[config.mk]
export PLATFORM = asap7
export DESIGN_NAME = fu_issue_ctrl
export DESIGN_NICKNAME = d
export VERILOG_FILES = /design/src/rtl/fu_ctrl_pkg.sv /design/src/rtl/fu_opcode_decode.sv /design/src/rtl/fu_issue_ctrl.sv
export SDC_FILE = /design/constraint.sdc
export NUM_CORES = 1
export LEC_CHECK = 0
export BUFFER_PORTS_ARGS = -buffer_cell BUFx2_ASAP7_75t_R
export CORE_MARGIN = 1
export CORE_UTILIZATION = 35
export CORNER = TC
export CTS_CLUSTER_DIAMETER = 15
export CTS_CLUSTER_SIZE = 16
export DETAILED_ROUTE_END_ITERATION = 10
export SETUP_SLACK_MARGIN = 30.0
export SLEW_MARGIN = 10
export SYNTH_ARGS = -nofsm -noshare
export SYNTH_HDL_FRONTEND = slang
export SYNTH_SLANG_ARGS = --single-unit
[constraint.sdc]
# times in ps, capacitances in fF
create_clock -name i_clk -period 220 [get_ports i_clk]
set_clock_uncertainty 5 [all_clocks]
set_input_delay 11 -clock i_clk [delete_from_list [all_inputs] [get_ports i_clk]]
set_output_delay 11 -clock i_clk [all_outputs]
set_load 5 [all_outputs]
[src/rtl/fu_ctrl_pkg.sv]
// fu_ctrl_pkg: shared function-select codes, opcodes, FSM encodings and instruction field positions.
package fu_ctrl_pkg;
  localparam logic [4:0] FS_MOVA = 5'b00000;
  localparam logic [4:0] FS_ADD  = 5'b00010;
  localparam logic [4:0] FS_SUB  = 5'b00101;
  localparam logic [4:0] FS_DEC  = 5'b00111;
  localparam logic [4:0] FS_AND  = 5'b01000;
  localparam logic [4:0] FS_OR   = 5'b01010;
  localparam logic [4:0] FS_XOR  = 5'b01100;
  localparam logic [4:0] FS_NOT  = 5'b01110;
  localparam logic [4:0] FS_LSR  = 5'b10000;
  localparam logic [4:0] FS_LSL  = 5'b10001;
  localparam logic [6:0] OPC_BZ  = 7'b1100000;
  localparam logic [6:0] OPC_BN  = 7'b1100001;
  localparam logic [6:0] OPC_BC  = 7'b1100010;
  localparam logic [6:0] OPC_BV  = 7'b1100011;
  localparam logic [6:0] OPC_NOP = 7'b1111111;
  localparam logic [1:0] ST_IDLE   = 2'd0;
  localparam logic [1:0] ST_ISSUE  = 2'd1;
  localparam logic [1:0] ST_BRANCH = 2'd2;
  localparam int OPC_LSB = 25;
  localparam int DR_LSB  = 20;
  localparam int SA_LSB  = 15;
  localparam int SB_LSB  = 10;
  localparam int SH_LSB  = 0;
  localparam int IMM_LSB = 0;
  function automatic logic fs_legal(input logic [4:0] fs);
    return fs inside {FS_MOVA, FS_ADD, FS_SUB, FS_DEC, FS_AND, FS_OR, FS_XOR, FS_NOT, FS_LSR, FS_LSL};
  endfunction
endpackage

[src/rtl/fu_opcode_decode.sv]
// fu_opcode_decode: combinational opcode classifier; BC/BV are legal only when FU_FLAG_REG_EN is defined.
module fu_opcode_decode
  import fu_ctrl_pkg::*;
(
  input  logic [6:0] i_opcode,
  output logic [4:0] o_fs,
  output logic       o_mb,
  output logic       o_is_alu,
  output logic       o_is_branch,
  output logic [1:0] o_br_sel,
  output logic       o_legal
);
  logic w_alu, w_br, w_nop;
  assign w_alu = !i_opcode[6];
`ifdef FU_FLAG_REG_EN
  assign w_br = i_opcode[6:2] == OPC_BZ[6:2];
`else
  assign w_br = i_opcode[6:1] == OPC_BZ[6:1];
`endif
  assign w_nop       = i_opcode == OPC_NOP;
  assign o_is_alu    = w_alu;
  assign o_is_branch = w_br;
  assign o_fs        = w_alu ? i_opcode[4:0] : FS_MOVA;
  assign o_mb        = w_alu & i_opcode[5];
  assign o_br_sel    = i_opcode[1:0];
  assign o_legal     = w_alu ? fs_legal(i_opcode[4:0]) : (w_br | w_nop);
endmodule

[src/rtl/fu_issue_ctrl.sv]
// fu_issue_ctrl: decode/issue FSM (IDLE/ISSUE/BRANCH) driving the function unit and register file.
// FU_FLAG_REG_EN adds the STATUS flag register and the BC/BV branches.
module fu_issue_ctrl
  import fu_ctrl_pkg::*;
#(
  parameter int DATA_W = 32,
  parameter int IMM_W  = 15,
  parameter int REG_AW = 5
) (
  input  logic              i_clk,
  input  logic              i_reset,
  input  logic              i_in_valid,
  output logic              o_in_ready,
  input  logic [31:0]       i_instr,
  input  logic              i_hold,
  input  logic              i_z,
  input  logic              i_c,
  input  logic              i_n,
  input  logic              i_v,
  output logic              o_issue_valid,
  output logic [4:0]        o_fs,
  output logic [4:0]        o_sh,
  output logic [REG_AW-1:0] o_aa,
  output logic [REG_AW-1:0] o_ba,
  output logic [REG_AW-1:0] o_da,
  output logic              o_mb,
  output logic [DATA_W-1:0] o_imm,
  output logic              o_rw,
  output logic              o_br_taken,
  output logic [IMM_W-1:0]  o_br_offset,
  output logic              o_illegal,
  output logic [3:0]        o_status
);
  logic [1:0]  r_state;
  logic [31:0] r_instr;
  logic        r_cond;
  logic [1:0]  w_next;
  logic [1:0]  w_br_sel;
  logic [3:0]  w_status;
  logic        w_issue, w_commit, w_accept, w_to_branch, w_cond;
  logic        w_is_alu, w_is_branch, w_legal;
  fu_opcode_decode u_dec (
    .i_opcode    (r_instr[OPC_LSB +: 7]),
    .o_fs        (o_fs),
    .o_mb        (o_mb),
    .o_is_alu    (w_is_alu),
    .o_is_branch (w_is_branch),
    .o_br_sel    (w_br_sel),
    .o_legal     (w_legal)
  );
  assign w_issue     = r_state == ST_ISSUE;
  assign w_commit    = w_issue & !i_hold;
  assign w_to_branch = w_commit & w_is_branch & w_legal;
  assign o_in_ready  = (r_state == ST_IDLE) | (w_commit & !(w_is_branch & w_legal));
  assign w_accept    = i_in_valid & o_in_ready;
  // BC/BV read the stored flags, so a branch never sees the flags of a later op
  assign w_cond = w_br_sel == 2'd0 ? i_z :
                  w_br_sel == 2'd1 ? i_n :
                  w_br_sel == 2'd2 ? w_status[2] : w_status[0];
  assign w_next = r_state == ST_BRANCH ? ST_IDLE :
                  w_accept             ? ST_ISSUE :
                  w_issue & i_hold     ? ST_ISSUE :
                  w_to_branch          ? ST_BRANCH : ST_IDLE;
  always_ff @(posedge i_clk or posedge i_reset) begin
    if (i_reset) begin
      r_state <= ST_IDLE;
      r_instr <= '0;
      r_cond  <= 1'b0;
    end else begin
      r_state <= w_next;
      if (w_accept) r_instr <= i_instr;
      if (w_to_branch) r_cond <= w_cond;
    end
  end
`ifdef FU_FLAG_REG_EN
  logic [3:0] r_status;
  always_ff @(posedge i_clk or posedge i_reset) begin
    if (i_reset) r_status <= '0;
    else if (w_commit & w_is_alu & w_legal) r_status <= {i_z, i_c, i_n, i_v};
  end
  assign w_status = r_status;
`else
  assign w_status = '0;
`endif
  assign o_status      = w_status;
  assign o_issue_valid = w_issue;
  assign o_sh          = r_instr[SH_LSB +: 5];
  assign o_aa          = r_instr[SA_LSB +: REG_AW];
  assign o_ba          = r_instr[SB_LSB +: REG_AW];
  assign o_da          = r_instr[DR_LSB +: REG_AW];
  assign o_imm         = {{(DATA_W-IMM_W){1'b0}}, r_instr[IMM_LSB +: IMM_W]};
  assign o_rw          = w_commit & w_is_alu & w_legal;
  assign o_illegal     = w_commit & !w_legal;
  assign o_br_taken    = (r_state == ST_BRANCH) & r_cond;
  assign o_br_offset   = r_state == ST_BRANCH ? r_instr[IMM_LSB +: IMM_W] : '0;
endmodule

==> results.cfg, run 1 <==
[outcome]
outcome = finished, violations left
failed_checks = negative setup slack

[worst_setup_path]
r2r.worst_path.cells = 8
worstSetupEndpoint = o_rw
critical_path.n_buffers_inverters = 2
critical_path.reg2reg.endpoint = r_instr[0]
critical_path.startpoint = r_instr[27]
crit_cells = 5
slowest_stage = DFFASRHQNx1
critPathMaxFanout = 4
worstSetupPathType = reg -> out
max_stage_delay_ps = 84
cp_top_family = flip-flops
worst_ep_arrival_time_ps = 275
timing.reg2reg.setup_slack_ps = -61
cp_data_required_time_ps = 204
worstPathCellList = INVx1 -> AND4x1 -> OA31x2 -> AND2x4 -> BUFx6f
cp-start-kind = flop
kind_of_capture_point_of_the_worst_setup_path = primary output
worstReg2RegStart = r_instr[27]

[clock_tree]
cts.root.buffer_cell = BUFx4
worstSkewPairLatency_ps = 56
cts_buf_count = 5
cts_tree = built
cts-root-to-sink-buffers = 2
tritoncts_num_sinks = 35
cts.reportedPaths.clkPinSlew_ps = 23
h-tree-depth = 2

[route]
drt_wl_total_um = 1410
first_pass_iters = 4
wl_per_cell_um = 2.03
drt_iter0_drc = 114
num_vias = 4679
avgViaCountPerCell = 6.74
antenna_violating_nets_post_route = 0
route.detailed.drc = 0

[sta]
timing.final.crit_share_pct = 132
max_freq_mhz = 3440
period_needed_ps = 291
finalSetupViolCount = 60
max_slew.worst_pin.slew_ps = 119
final.hold.worst_slack_ps = 1.80
rsz0062_at_grt = true
timing.final.ws_setup_ps = -70.8
slew_headroom_pct = 63.0
maxSlewViolCount = 0
tns_ps = -2463
fin_hold_viols = 0

[floorplan]
area_enclosed_by_the_die_boundary_um2 = 188
die_w_um = 13.7
die_h_um = 13.7
placement_rows = 43
core-area_um2 = 135
floorplan.initialDensity_pct = 35.5
ios = 122

[job]
maxCapViolations = 0

[place]
port_buffers = 98
dp_cells = 612
detailedPlace.worstSlack_ps = -31.2
dpl.hpwl_um = 902
place.gp.congestion = 0.530

[grt]
wire_length_of_the_first_global_routing_pass_um = 2180
first_global_vias = 4431
grt_max_degree = 49
grt_remaining_overflow = 0
track_usage_pct = 8.91

[final_layout]
number_of_nets_in_the_final_layout = 647
instances_no_fill = 694
fillCellCount = 739
area_growth_syn_to_layout_pct = 41.5
final_layout_size_suffix_gt1_share_pct = 51.0
n_antenna_cell = 0
seqCellArea_um2 = 13.3
footprint_of_the_multi_input_gates_um2 = 26.5

[power_and_ir_drop]
power-per-cell-area_mw_per_mm2 = 18500
vdd.ir_drop.worst_uv = 4300
total_power_mw = 1.26
leakage_nw = 60.6

[synthesis]
synth.yosys.warnings = 1
synth_top_cells_by_area = DFFASRHQNx1 28%, OR4x1 13%, BUFx2 12%
synthDominantAreaCellType = DFFASRHQNx1
synth.top_cell.area_share_pct = 27.6
syn-instance-count = 430
syn-cell-area_um2 = 48.1
yosysUniqueCellTypes = 28
seq_area_frac_synth_pct = 27.6
avgSynthCellArea_um2 = 0.112
ys_seq_elements = 35

[min_path]
worst_hold_path_class = in -> reg
## power by group
| part | total, mW | switching (mW) | internal (mW) |
|---|---|---|---|
| clock | 0.136 | 0.0670 | 0.0690 |
| combinational | 0.845 | 0.430 | 0.415 |
| sequential | 0.280 | 0.0412 | 0.239 |
## registers in the layout, indices dropped and copies added (netlist names)
signal,count
r_instr,32
r_cond,1
r_state,2
## layout by cell type, fill, tap and decap left out, drive strengths merged
| cell | n |
|---|---|
| BUF | 217 |
| OR4 | 60 |
| NAND2 | 56 |
| AND3 | 47 |
| OR3 | 39 |
| INV | 38 |
| DFFASRHQN | 35 |
| TIEHI | 35 |
| OA211 | 28 |
| TIELO | 21 |
| AND2 | 9 |
| OA21 | 5 |
| AND4 | 5 |
| AO21 | 3 |
| NOR2 | 3 |
| NOR3 | 2 |
| NAND3 | 1 |
| OR2 | 1 |
| OAI21 | 1 |
| OR5 | 1 |
| OA31 | 1 |
## cell families after synthesis
group           after synthesis  synth area share (%)
compound gates               38                  9.09
buf+inv                     131                  18.5
flops                        35                  27.6
other cells                   2                 0.182
simple gates                224                  44.6
## layout make-up
type | count | share of cell area (%)
tie cells | 56 | 3.60
flip-flops and latches | 35 | 19.5
inverters | 38 | 2.74
multi-input cells | 262 | 38.9
well taps | 86 | 3.68
clock buffers | 8 | 1.26
repair buffers | 209 | 30.3
## cells in the mapped netlist (all sizes together)
library cell  number
BUF               93
OR4               60
NAND2             56
AND3              47
OR3               39
INV               38
DFFASRHQN         35
OA211             28
AND2               9
AND4               5
OA21               5
AO21               3
NOR2               3
NOR3               2
NAND3              1
OA31               1
OAI21              1
OR2                1
OR5                1
TIEHI              1
TIELO              1
## what timing repair did
action / 4_1_cts / 5_1_grt
setup buffers: 35 / 13
resized for setup: 92 / 47
endpoints found under the hold margin: 50 / 5
hold buffers: 16 / 5
pin swaps: 39 / 14
endpoints found under the setup margin: 95 / 88
cloned: 3 / 2
## how the worst min path moves through the flow
stage / start / end / slack [ps] / cells past startpoint
after floorplan: i_in_valid / r_state[0] / 26 / 2
after global placement: i_reset / r_instr[31] / 51 / 3
after detailed placement: i_reset / r_instr[17] / 51 / 3
after CTS: i_instr[21] / r_instr[21] / 0.3 / 3
after global routing: i_instr[12] / r_instr[12] / -0.2 / 3
final: i_instr[10] / r_instr[10] / 2 / 3
## worst min-delay path, cell delays in order
cell and delay, ps:
BUFx2 16, OR4x1 36, AND3x2 17
## per-layer routing
layer	up-vias	track usage, %	routed length (um)	part of all wire (%)
M7	-	0	0	0
M6	0	0	0	0
M5	0	2.63	50	3.6
M4	66	2.41	121	8.6
M3	346	19.1	717	51
M2	2525	19.0	516	37
M1	1742	-	-	-
## through the flow
step                util (%)  area, um2
floorplan                  -       50.9
global placement        42.0       56.9
detailed placement      42.0       56.9
CTS                     48.1       65.1
global route            50.3       68.1
finish                  50.3       68.1
Power figures use the tool's default switching activity.
==> inputs of run 2 (changes only) <==
CORE_ASPECT_RATIO = 1.25   (was unset)
==> run 2 against run 1 <==
The flow finishes with violations (negative hold slack, negative setup slack). Global-route usage fell by 0.11 points. Combinational power rose by 7.2%. Cell area rose by 6.5%. Non-clock buffer count rose by 29. Critical path depth rose by 1. Hold slack got worse by 2.7 ps. Power rose by 5.4%. Register-to-register slack barely moved. Critical endpoint is now o_illegal. Highest routed layer unchanged.
==> results.cfg, run 2 (synthesized netlist as in run 1, its figures left out) <==
[sta]
rsz0062_at_grt = true
fin_hold_viols = 3
period_needed_ps = 291
maxSlewViolCount = 0
max_slew.worst_pin.slew_ps = 119
max_freq_mhz = 3440
timing.final.ws_setup_ps = -70.8
slew_headroom_pct = 62.7
final.hold.worst_slack_ps = -0.915
finalSetupViolCount = 60
timing.final.crit_share_pct = 132

[final_layout]
area_growth_syn_to_layout_pct = 50.7
n_antenna_cell = 0
mostFrequentLayoutCell = BUFx3
postLayoutCoreUtil_pct = 53.7
largest_register_ff_count = 32
mostFrequentLayoutCells = 101 x BUFx3, 77 x BUFx2, 60 x OR4x1
reg.largest.list = r_instr (32), r_state (2), r_cond (1)
number_of_nets_in_the_final_layout = 676
final_layout_size_suffix_gt1_share_pct = 53.7
largest_register = r_instr
fillCellCount = 756

[clock_tree]
cts.reportedPaths.clkPinSlew_ps = 23
cts.root.buffer_cell = BUFx4
cts_tree = built
cts-root-to-sink-buffers = 2
cts_buf_count = 5
worstSkewPairLatency_ps = 57
tritoncts_num_sinks = 35
h-tree-depth = 2

[job]
maxCapViolations = 0

[worst_setup_path]
cp-start-kind = flop
kind_of_capture_point_of_the_worst_setup_path = primary output
cp_data_required_time_ps = 204
critPathMaxFanout = 2
worst_ep_arrival_time_ps = 275
worstSetupPathType = reg -> out

[power_and_ir_drop]
power-per-cell-area_mw_per_mm2 = 18300
leakage_nw = 67.5
vdd.ir_drop.worst_uv = 5770
total_power_mw = 1.33

[floorplan]
area_enclosed_by_the_die_boundary_um2 = 189
floorplan.initialDensity_pct = 35.6
ios = 122
core-area_um2 = 135
die_h_um = 15.1
die_w_um = 12.5
placement_rows = 48

[route]
drt_wl_total_um = 1400
avgViaCountPerCell = 6.51
drt_iter0_drc = 98
route.detailed.drc = 0
num_vias = 4775
wl_per_cell_um = 1.91
first_pass_iters = 3
antenna_violating_nets_post_route = 0

[place]
dpl.hpwl_um = 922
port_buffers = 98
place.gp.congestion = 0.549

[grt]
first_global_vias = 4565
grt_max_degree = 49
track_usage_pct = 8.80
grt_remaining_overflow = 0
wire_length_of_the_first_global_routing_pass_um = 2140

[outcome]
failed_checks = negative hold slack, negative setup slack
outcome = finished, violations left

[min_path]
worst_hold_path_class = in -> async
run 2: what timing repair did:
| action | CTS | global route |
|---|---|---|
| setup endpoints to repair | 96 | 90 |
| resized for setup | 104 | 58 |
| gates cloned | 2 | 3 |
| hold buffers | 20 | 13 |
| pin swaps | 25 | 21 |
| endpoints found under the hold margin | 54 | 13 |
| setup buffers | 44 | 15 |
run 2: layout make-up:
type / count / area, um2 / share of cell area [%]
multi-input combinational: 262 / 26.6 / 36.7
clock buffer: 7 / 0.860 / 1.19
inverter: 38 / 1.94 / 2.68
timing repair buffer: 238 / 24.5 / 33.8
tie: 56 / 2.45 / 3.38
tap: 96 / 2.80 / 3.86
sequential: 35 / 13.3 / 18.3
clock inverter: 1 / 0.0875 / 0.121
run 2: critical path: stages (launching register included):
cell and delay, ps:
DFFASRHQNx1 77, BUFx3 29, OR4x1 40, NOR3x1 12, OR3x1 24, NOR2x2 13, BUFx6f 21
run 2: final timing paths:
path,cells past startpoint,start,to,slack (ps)
setup / recovery,6,r_instr[26],o_illegal,-71
hold / removal,4,i_reset,r_instr[24],-0.9
setup reg to reg,8,r_instr[26],r_instr[30],-61
hold reg to reg,2,r_cond,r_cond,71
max in group asynchronous,4,i_reset,r_instr[16],176
min in group i_clk,3,i_instr[7],r_instr[7],0.6
run 2: stage by stage:
| step | std cells | setup TNS (ps) | setup WS (ps) | area, um2 |
|---|---|---|---|---|
| 2_1_floorplan | 484 | -662 | -20.6 | 50.9 |
| 3_5_place_dp | 628 | -894 | -29.7 | 58.1 |
| 5_1_grt | 733 | -3014 | -78.6 | 72.5 |
| 6_report | 733 | -2594 | -70.8 | 72.5 |
| 4_1_cts | 702 | -2022 | -69.3 | 67.9 |
| 3_3_place_gp | 628 | -709 | -23.1 | 58.1 |
run 2: power breakdown:
group	total (mW)	switching [mW]	internal, mW
logic	0.906	0.444	0.462
registers	0.279	0.0401	0.239
clock network	0.144	0.0706	0.0735
total	1.33	0.554	0.774
run 2: layer usage:
metal	wire length [um]	GRT usage (%)	part of all wire (%)
M5	54	2.54	3.9
M6	0	0	0
M4	166	3.16	12
M7	0	0	0
M2	457	17.7	33
M3	723	19.2	52
==> inputs of run 3 (changes only) <==
ABC_AREA = 1   (was unset)
==> run 3 against run 2 <==
The run ends with negative setup slack unresolved. Synthesized cell count down 33%. Final cell count down 19%. Cell area down 19%. Largest cell class is now buffers. Register-to-register slack better by 20 ps. Synthesized area down 24%. First-iteration DRC count down 72%. Setup slack better by 8.3 ps. Clock-buffer cell count up 1. Critical path type unchanged.
==> results.cfg, run 3 <==
[worst_setup_path]
critical_path.n_buffers_inverters = 3
cp_top_family = flip-flops
worst_ep_arrival_time_ps = 267
max_stage_delay_ps = 72
worstSetupPathType = reg -> out
cp-start-kind = flop
slowest_stage = DFFASRHQNx1
cp_data_required_time_ps = 204
critPathMaxFanout = 3
kind_of_capture_point_of_the_worst_setup_path = primary output
worstPathCellList = BUFx3 -> INVx2 -> NAND2x1 -> XOR2x2 -> AOI21x1 -> AND2x2 -> BUFx6f

[synthesis]
syn-cell-area_um2 = 36.6
synth.yosys.warnings = 1
synth.cells.most_frequent = 62 x BUFx2, 40 x NAND2x1, 35 x DFFASRHQNx1, 35 x INVx1, 34 x OAI21x1
synth_top_cells_by_area = DFFASRHQNx1 36%, BUFx2 12%, NAND2x2 12%
async_reset_ff_share_pct = 100
synth.top_cell.area_share_pct = 36.2
syn-instance-count = 290
yosysUniqueCellTypes = 21
synth_ff_type = DFFASRHQNx1
ys_seq_elements = 35
post-synth-top-count-cell = BUFx2
avgSynthCellArea_um2 = 0.126
seq_area_frac_synth_pct = 36.2
synthDominantAreaCellType = DFFASRHQNx1

[power_and_ir_drop]
power-per-cell-area_mw_per_mm2 = 17400
leakage_nw = 47.4
vdd.ir_drop.worst_uv = 5520

[final_layout]
final_layout_size_suffix_gt1_share_pct = 62.7
largest_register_ff_count = 32
number_of_nets_in_the_final_layout = 546
area_growth_syn_to_layout_pct = 60.9
mostFrequentLayoutCells = 136 x BUFx2, 69 x BUFx3, 60 x NAND2x2
reg.largest.list = r_instr (32), r_state (2), r_cond (1)
mostFrequentLayoutCell = BUFx2
final_cell_area_um2 = 58.9
postLayoutCoreUtil_pct = 57.2
largest_register = r_instr
n_antenna_cell = 0

[route]
first_pass_iters = 2
drt_wl_total_um = 884
route.detailed.drc = 0
wl_per_cell_um = 1.50
m4RoutedLength_um = 87
antenna_violating_nets_post_route = 0
drt_iter0_drc = 27
avgViaCountPerCell = 5.06
num_vias = 2988
m3WireLength_um = 471
m2Wirelength_um = 269

[clock_tree]
cts_tree = built
cts.root.buffer_cell = BUFx4
tritoncts_num_sinks = 35
cts-root-to-sink-buffers = 2
cts_buf_count = 5
cts.reportedPaths.clkPinSlew_ps = 22
h-tree-depth = 2
worstSkewPairLatency_ps = 55

[sta]
timing.final.crit_share_pct = 128
timing.final.ws_setup_ps = -62.6
max_freq_mhz = 3540
slew_headroom_pct = 64.9
finalSetupViolCount = 59
rsz0062_at_grt = true
max_slew.worst_pin.slew_ps = 112
fin_hold_viols = 0
maxSlewViolCount = 0
period_needed_ps = 283

[floorplan]
die_h_um = 13.4
placement_rows = 42
die_w_um = 11.1
core-area_um2 = 103
area_enclosed_by_the_die_boundary_um2 = 150
floorplan.initialDensity_pct = 35.6
ios = 122

[place]
dpl.hpwl_um = 601
placement_stage_cell_area_um2 = 45.9
place.gp.congestion = 0.507
port_buffers = 98

[outcome]
outcome = finished, violations left
failed_checks = negative setup slack

[min_path]
worst_hold_path_class = in -> reg

[job]
maxCapViolations = 0

[grt]
track_usage_pct = 7.44
grt_max_degree = 36
first_global_vias = 3135
grt_remaining_overflow = 0
wire_length_of_the_first_global_routing_pass_um = 1410
## run 3: cell count changes after synthesis, sizes merged, moves of 13 or more
cell	delta
BUF	-24
OR4	-60
AND3	-28
NAND2	+13
OR3	-39
OAI21	+33
OA211	-28
## run 3: worst reg2reg max path, stage by stage, from the launching register on
cell and delay (ps):
DFFASRHQNx1 76, BUFx3 31, NAND3x2 16, OAI21x1 14, AOI21x1 27, BUFx3 28, BUFx12f 20, NAND2x2 19
NAND2x2 9
## run 3: final timing paths
check / startpoint / to / slack (ps) / cells after the start
setup reg to reg: r_instr[28] / r_instr[22] / -42 / 8
max in group asynchronous: i_reset / r_state[0] / 178 / 4
setup / recovery: r_instr[27] / o_rw / -63 / 7
hold reg to reg: r_cond / r_cond / 52 / 1
min in group asynchronous: i_reset / r_instr[15] / 3 / 4
hold / removal: i_instr[30] / r_instr[30] / 0.8 / 5
## run 3: what timing repair did
item	4_1_cts	5_1_grt
setup buffers	10	4
hold buffers	78	4
cloned	4	0
endpoints found under the setup margin	60	82
pin swaps	35	31
hold endpoints to repair	70	4
resized for setup	67	61
## run 3: cell families after synthesis
group	Yosys count	synth area share, %
compound gates	42	13.1
xor+xnor	1	0.438
buf+inv	107	19.8
flops	35	36.2
other cells	2	0.239
simple gates	103	30.2
## run 3: metal layers
metal  track usage (%)  vias up  part of all wire (%)
M7                   0        -                     0
M2                12.9     1555                    30
M1                   -     1198                     -
M5                3.06        0                   6.3
M6                   0        0                     0
M3                16.9      170                    53
M4                3.11       65                   9.8
## run 3: stage by stage
stage	instances	power (mW)	setup TNS (ps)	setup slack, ps	hold WS (ps)
final	591	1.03	-1964	-62.6	0.798
after global routing	591	1.07	-2426	-72.6	0.126
after CTS	583	0.992	-2091	-62.0	0.384
after detailed placement	483	0.756	-569	-18.4	29.3
after global placement	483	0.753	-481	-16.3	29.2
after floorplan	344	0.678	-729	-25.8	11.2
## run 3: cell type report
type	instances	area [um2]
clock buffer	8	0.933
fill	569	44.0
inverter	38	1.88
multi-input combinational	146	18.4
sequential	35	13.3
tap	84	2.45
tie	56	2.45
timing repair buffer	224	19.6
## run 3: power by group
group | leakage, nW | switching [mW] | total, mW | internal, mW
clock network | 1.14 | 0.0632 | 0.139 | 0.0757
logic | 40.2 | 0.371 | 0.638 | 0.267
registers | 6.00 | 0.0254 | 0.250 | 0.224
total | 47.4 | 0.460 | 1.03 | 0.567
